$ cat config.mk
export PLATFORM = ihp-sg13g2
export DESIGN_NAME = instr_mem_loader
export DESIGN_NICKNAME = d
export VERILOG_FILES = /design/src/rtl/instr_mem_loader.sv
export SDC_FILE = /design/constraint.sdc
export NUM_CORES = 1
export LEC_CHECK = 0
export BUFFER_PORTS_ARGS = -buffer_cell sg13g2_buf_1
export CORE_MARGIN = 20
export CORE_UTILIZATION = 46
export CTS_BUF_LIST = sg13g2_buf_16
export CTS_CLUSTER_SIZE = 4
export DETAILED_ROUTE_END_ITERATION = 7
export PLACE_DENSITY = 0.84
export SLEW_MARGIN = 5
export SYNTH_ARGS = -nofsm -noshare
export SYNTH_HDL_FRONTEND = slang
export SYNTH_SLANG_ARGS = --single-unit
$ cat constraint.sdc
create_clock -name clk -period 1.1 [get_ports clk]
set_input_delay 0.055 -clock clk [delete_from_list [all_inputs] [get_ports clk]]
set_output_delay 0.055 -clock clk [all_outputs]
set_load 0.01 [all_outputs]
$ cat src/rtl/instr_mem_loader.sv
// Field-to-word instruction encoder and sequential instruction-RAM loader.
// Optional feature: define HALT_APPEND_EN to append a halt word after the last instruction.
module instr_mem_loader #(
    parameter int ADDR_W = 6
) (
    input  logic              clk,
    input  logic              rst,
    input  logic              inValid,
    output logic              inReady,
    input  logic [1:0]        inKind,
    input  logic [3:0]        inAluCmd,
    input  logic [4:0]        inSelA,
    input  logic [4:0]        inSelB,
    input  logic [4:0]        inSelW,
    input  logic [15:0]       inImm,
    input  logic              inLast,
    input  logic              start,
    output logic [ADDR_W-1:0] memAddr,
    output logic [31:0]       memData,
    output logic              memWE,
    output logic              cpuHold,
    output logic              loadDone,
    output logic              errOverflow,
    output logic [ADDR_W:0]   wordCount
);

    localparam logic [2:0] S_LOAD  = 3'd0;
    localparam logic [2:0] S_WRITE = 3'd1;
`ifdef HALT_APPEND_EN
    localparam logic [2:0] S_HALTW = 3'd2;
`endif
    localparam logic [2:0] S_DONE  = 3'd3;
    localparam logic [2:0] S_ERROR = 3'd4;

    localparam logic [31:0]       HALT_WORD = 32'h0000_0003;
    localparam logic [ADDR_W-1:0] ADDR_MAX  = '1;

    logic [2:0]        state_q, state_d;
    logic [ADDR_W-1:0] addr_q, addr_d;
    logic [31:0]       data_q, data_d;
    logic              last_q, last_d;
    logic [ADDR_W:0]   cnt_q, cnt_d;

    logic              at_max;
    logic [ADDR_W-1:0] addr_inc;
    logic [ADDR_W:0]   cnt_inc;

    function automatic logic [31:0] encode(
        input logic [1:0]  kind,
        input logic [3:0]  alu,
        input logic [4:0]  sa,
        input logic [4:0]  sb,
        input logic [4:0]  sw,
        input logic [15:0] imm
    );
        logic [31:0] w;
        case (kind)
            2'b00:   w = {sb, 11'b0, sa, sw, alu, kind};
            2'b01:   w = {imm, sa, sw, alu, kind};
            2'b10:   w = {imm, 14'b0, kind};
            default: w = HALT_WORD;
        endcase
        return w;
    endfunction

    assign at_max   = (addr_q == ADDR_MAX);
    assign addr_inc = addr_q + ADDR_W'(1);
    assign cnt_inc  = cnt_q + (ADDR_W + 1)'(1);

    always_comb begin
        state_d = state_q;
        addr_d  = addr_q;
        data_d  = data_q;
        last_d  = last_q;
        cnt_d   = cnt_q;
        case (state_q)
            S_LOAD: begin
                if (inValid) begin
                    data_d  = encode(inKind, inAluCmd, inSelA,
                                     inSelB, inSelW, inImm);
                    last_d  = inLast;
                    state_d = S_WRITE;
                end
            end
            S_WRITE: begin
                cnt_d = cnt_inc;
                // Address saturates at the top of memory; overflow never wraps.
                if (!at_max) addr_d = addr_inc;
                if (last_q) begin
`ifdef HALT_APPEND_EN
                    if (at_max) begin
                        state_d = S_ERROR;
                    end else begin
                        state_d = S_HALTW;
                        data_d  = HALT_WORD;
                    end
`else
                    state_d = S_DONE;
`endif
                end else if (at_max) begin
                    state_d = S_ERROR;
                end else begin
                    state_d = S_LOAD;
                end
            end
`ifdef HALT_APPEND_EN
            S_HALTW: begin
                cnt_d   = cnt_inc;
                if (!at_max) addr_d = addr_inc;
                state_d = S_DONE;
            end
`endif
            S_DONE, S_ERROR: begin
                if (start) begin
                    state_d = S_LOAD;
                    addr_d  = '0;
                    cnt_d   = '0;
                    last_d  = 1'b0;
                end
            end
            default: state_d = S_LOAD;
        endcase
    end

    always_ff @(posedge clk or posedge rst) begin
        if (rst) begin
            state_q <= S_LOAD;
            addr_q  <= '0;
            data_q  <= '0;
            last_q  <= 1'b0;
            cnt_q   <= '0;
        end else begin
            state_q <= state_d;
            addr_q  <= addr_d;
            data_q  <= data_d;
            last_q  <= last_d;
            cnt_q   <= cnt_d;
        end
    end

    // Status outputs decode straight from state so reset clears them asynchronously.
    always_comb begin
`ifdef HALT_APPEND_EN
        memWE = (state_q == S_WRITE) || (state_q == S_HALTW);
`else
        memWE = (state_q == S_WRITE);
`endif
        inReady     = (state_q == S_LOAD);
        loadDone    = (state_q == S_DONE);
        cpuHold     = (state_q != S_DONE);
        errOverflow = (state_q == S_ERROR);
    end

    assign memAddr   = addr_q;
    assign memData   = data_q;
    assign wordCount = cnt_q;

endmodule
Word level (Yosys, flattened, before mapping)

Index checks and enable logic that the tools add are counted.

Register bits: 49
Latch bits: 0
Memory bits (writable): 0
ROM bits: 0
Logic and storage cells: 41
Memories kept: 0

Add/sub/neg operators: 2
Multipliers: 0
Divide/modulo/power cells: 0
$lt $le $gt $ge: 0
Equal/unequal tests: 10
Shift-type cells: 0
Multiplexer cells: 14
Bitwise gates (word level): 0
Reduce and logical (&&, ||, !) cells: 10

Operators by type and width:

| kind                | number |
|---|---|
| $pmux 32 s3         | 1 |
| $pmux 7 s2          | 1 |
| $mux 3              | 4 |
| $mux 6              | 2 |
| $pmux 6 s2          | 1 |
| $pmux 3 s3          | 1 |
| $add 7x1->7 const B | 1 |
| $mux 7              | 1 |
| $add 6x1->6 const B | 1 |
| $eq 6x6->1 const B  | 1 |
| $ne 2x2->1 const B  | 3 |
| $reduce_and 2->1    | 3 |
| $reduce_and 3->1    | 2 |
| $reduce_bool 2->1   | 2 |
| $eq 3x1->1 const B  | 1 |
| $eq 3x2->1 const B  | 1 |
| $eq 3x3->1 const B  | 1 |
| $logic_not 3->1     | 1 |
| $ne 3x2->1 const B  | 1 |
| $eq 2x1->1 const B  | 1 |
| $eq 2x2->1 const B  | 1 |
| $logic_not 2->1     | 1 |
| $mux 1              | 2 |
| $pmux 1 s2          | 1 |
| $reduce_or 2->1     | 1 |

Logic depth before layout (Yosys ltp)

Word-level depth: 4
Depth in mapped cells: 7
Gate-level depth less buffers: 5

Worst setup path after synthesis

OpenSTA, ideal clock, no wires.

Path type: register -> register
From: register state_q[0]
To: register cnt_q[6], in the netlist wordCount[6]
Arrival time: 790 ps
Data required time: 981 ps
Slack: 191 ps
Cell stages (with the launch flop): 6
Path buffers: 1
Cell sequence: dfrbpq_1 nor2b_2 a22oi_1 buf_4 a21o_1 a21o_1

Longest elaborated chain between the ends: 4

RTL lines:

| element                                                          | RTL line | text |
|---|---|---|
| start, declared                                                  | 38       | `logic [2:0] state_q, state_d;` |
| start signal, assigned                                           | 133      | `state_q <= state_d;` |
| $eq 3x2->1 / $eq 3x3->1 (equally long branches)                  | 76       | `case (state_q)` |
| $reduce_or 2->1                                                  | 76       |  |
| $ne 2x2->1 (no line) / $reduce_bool 2->1 (equally long branches) | --       |  |
| $reduce_and 2->1 (no line)                                       | --       |  |
| end signal, assigned                                             | 137      | `cnt_q <= cnt_d;` |
| end, declared                                                    | 42       | `logic [ADDR_W:0] cnt_q, cnt_d;` |

Several ways; a longest one is shown, not always the timed one.
A chain may end at the register's enable or synchronous reset.

Worst setup path after layout

From: register addr_q[2], in the netlist memAddr[2]
To: register addr_q[0], in the netlist memAddr[0]

Longest elaborated chain between the ends: 3

RTL lines:

| element                    | RTL line | text |
|---|---|---|
| start, declared            | 39       | `logic [ADDR_W-1:0] addr_q, addr_d;` |
| start signal, assigned     | 134      | `addr_q <= addr_d;` |
| $eq 6x6->1                 | 66       | `assign at_max = (addr_q == ADDR_MAX);` |
| $ne 2x2->1 (no line)       | --       |  |
| $reduce_and 3->1 (no line) | --       |  |

No other way between the ends.

==> flow_summary.ini <==
[job]
max_cap_violations = 0

[sta]
skew_ns = 0.001898
slew_headroom = 0.8921
hold_violations = 0
fmax_mhz = 953.8
worst_pin_slew_ns = 0.2706
post-route-period-util = 0.9532
period_needed_ns = 1.048
fanout_violations = 0
setup_viol = 0
finalMaxSlewViolations = 0

[clock_network]
clk_path_buf_depth = 2
cts.sinks = 49
cts_made_buffers = 9
clkTransAtPathRegs_ns = 0.02
cts_tree = built
cts_max_level = 3
root_buffer = buf_16
insertion_delay_ns = 0.16

[die]
dieArea_sq_um = 18580
start_util = 0.4900
rows = 24
io_pins = 92
tap_cells = 0
dieWidth_microns = 136.3
die_h_microns = 136.3
core_area_sq_um = 8709

[detailed_routing]
vias = 2097
first_pass_iters = 4
totalWireLength_mm = 9.211
wl_per_cell_microns = 23.99
viasPerCell = 5.461
drc = 0
antenna_left = 0
drt_iter0_drc = 164

[finish]
layout.nets = 421
fin_cells = 384
area_growth_pct = 28.95
drive_above_1_share = 0.06510
mostFrequentLayoutCell = buf_1
fill_cells = 460
antenna_cells = 0
layout_common_cells = buf_1 (117), dfrbpq_1 (48), o21ai_1 (43)
regArea_sq_um = 2402
multi_input_area_sq_um = 1559

[hold_path]
hold_path_class = in -> reg
min_from = inAluCmd[0]
hold_end = memData[2]$_DFFE_PP0P_
holdPathStages = 3

[synth]
synth.avg_cell_area_sq_um = 16.80
yosys_warnings = 1
synth_nets = 296
syn_inst = 254
netlist_area_sq_um = 4267
ys_seq_area_frac = 0.5625
ys_ff_latch = 49
netlist-cell-type-count = 26

[setup_path]
worstSetupEndpointType = flop
arrival_ns = 1.07
startpoint = memAddr[2]$_DFFE_PP0P_
cp-start-kind = flop
cp.required_ns = 1.12
crit_fanout = 6
reg2reg_to = memAddr[0]$_DFFE_PP0P_
r2r_cells = 4
reg2reg_from = memAddr[2]$_DFFE_PP0P_
crit_type = reg -> reg
rrSetupSlack_ns = 0.05

[global_route]
antenna_found_initial = 0
grt.total_usage = 0.06898
grt_pass1_wl_mm = 13.96
grt_max_degree = 9
gr-total-overflow = 0
grt_pass1_vias = 2131

[power_and_ir_drop]
leakage_nw = 233.0
vdd_drop_max_v = 0.01698
total_power_w = 0.007815
powerDensity_nw_per_um2 = 1420

[placement]
hpwlAfterDp_mm = 7.497
port_buffers = 91
gp_congestion = 0.6066
dp.cells = 363

[outcome]
run_status = finished clean
==> registers in the layout, indices dropped and copies added, names as in the netlist <==
signal     flops
last_q         1
memAddr        6
memData       32
state_q        3
wordCount      7
==> power by group <==
part / total [W] / internal (W) / switching [W]
combinational: 0.00215 / 0.000888 / 0.00126
sequential: 0.00393 / 0.00357 / 0.000357
clock: 0.00174 / 0.00121 / 0.000532
total: 0.00781 / 0.00566 / 0.00215
==> cells in the mapped netlist <==
cell type,count,area [sq um]
dfrbpq_1,49,2400
o21ai_1,43,390.1
nand2_1,39,283.0
inv_1,23,125.2
nand2b_1,19,172.4
a21oi_1,10,90.72
nand3_1,10,90.72
buf_2,7,63.50
a22oi_1,6,65.09
nor2_1,6,43.55
a21o_1,5,63.50
nand3b_1,5,63.50
buf_4,4,58.06
nor2b_1,4,36.29
nor3_1,4,36.29
and2_1,3,27.22
mux2_1,3,54.43
a221oi_1,2,29.03
and4_1,2,29.03
buf_8,2,47.17
nand4_1,2,21.77
nor2b_2,2,25.40
dlygate4sd1_1,1,14.52
nor2_2,1,10.89
nor4_1,1,10.89
xor2_1,1,14.52
==> how the worst max path moves through the flow <==
stage	endpoint	slack, ns
final	memAddr[0]$_DFFE_PP0P_	0.05
after detailed placement	memAddr[0]$_DFFE_PP0P_	0.05
after CTS	memAddr[0]$_DFFE_PP0P_	0.04
after floorplan	wordCount[6]$_DFFE_PP0P_	0.19
after global placement	memAddr[0]$_DFFE_PP0P_	0.11
after global routing	state_q[2]$_DFFE_PP0P_	-0.007
==> timing repair <==
item / in CTS / in global routing
gates resized for setup: 0 / 3
setup buffers: 0 / 5
endpoints found under the setup margin: 0 / 9
hold buffers: 0 / 0
==> kinds of logic after synthesis <==
| family | share of synthesized area |
|---|---|
| buffers and inverters | 0.07228 |
| AO/OA/AOI/OAI | 0.1496 |
| flip-flops | 0.5625 |
| XOR/XNOR | 0.003402 |
| AND/OR/NAND/NOR | 0.1994 |
| multiplexers | 0.01276 |
==> critical path: stages, from the launching register on <==
cell and delay, ns:
dfrbpq_1 0.23, nand4_1 0.28, nor2_1 0.21, o21ai_1 0.09, o21ai_1 0.10
==> routing by layer <==
layer | track usage | vias up | routed length, microns
Metal5 | 0 | - | 0
Metal4 | 0 | 0 | 165
Metal3 | 0.1106 | 38 | 4303
Metal1 | - | 1143 | -
Metal2 | 0.1726 | 916 | 4741
==> area by class of cell <==
type,instances,share of cell area
Sequential cell,49,0.4365
Multi-Input combinational cell,168,0.2832
Timing Repair Buffer,128,0.1761
Clock buffer,9,0.07418
Inverter,23,0.02308
Clock inverter,7,0.006924
==> stage by stage <==
step	setup TNS [ns]	util	area [sq um]	hold slack [ns]	worst slack, ns
after global placement	0	0.5758	5015	0.2251	0.1067
after detailed placement	0	0.5758	5015	0.2297	0.04681
after CTS	0	0.6271	5461	0.05461	0.04239
after global routing	-0.01060	0.6319	5503	0.05851	-0.007104
after floorplan	0	-	4269	0.1639	0.1912
final	0	0.6319	5503	0.06355	0.05153
Power figures use the tool's default switching activity.
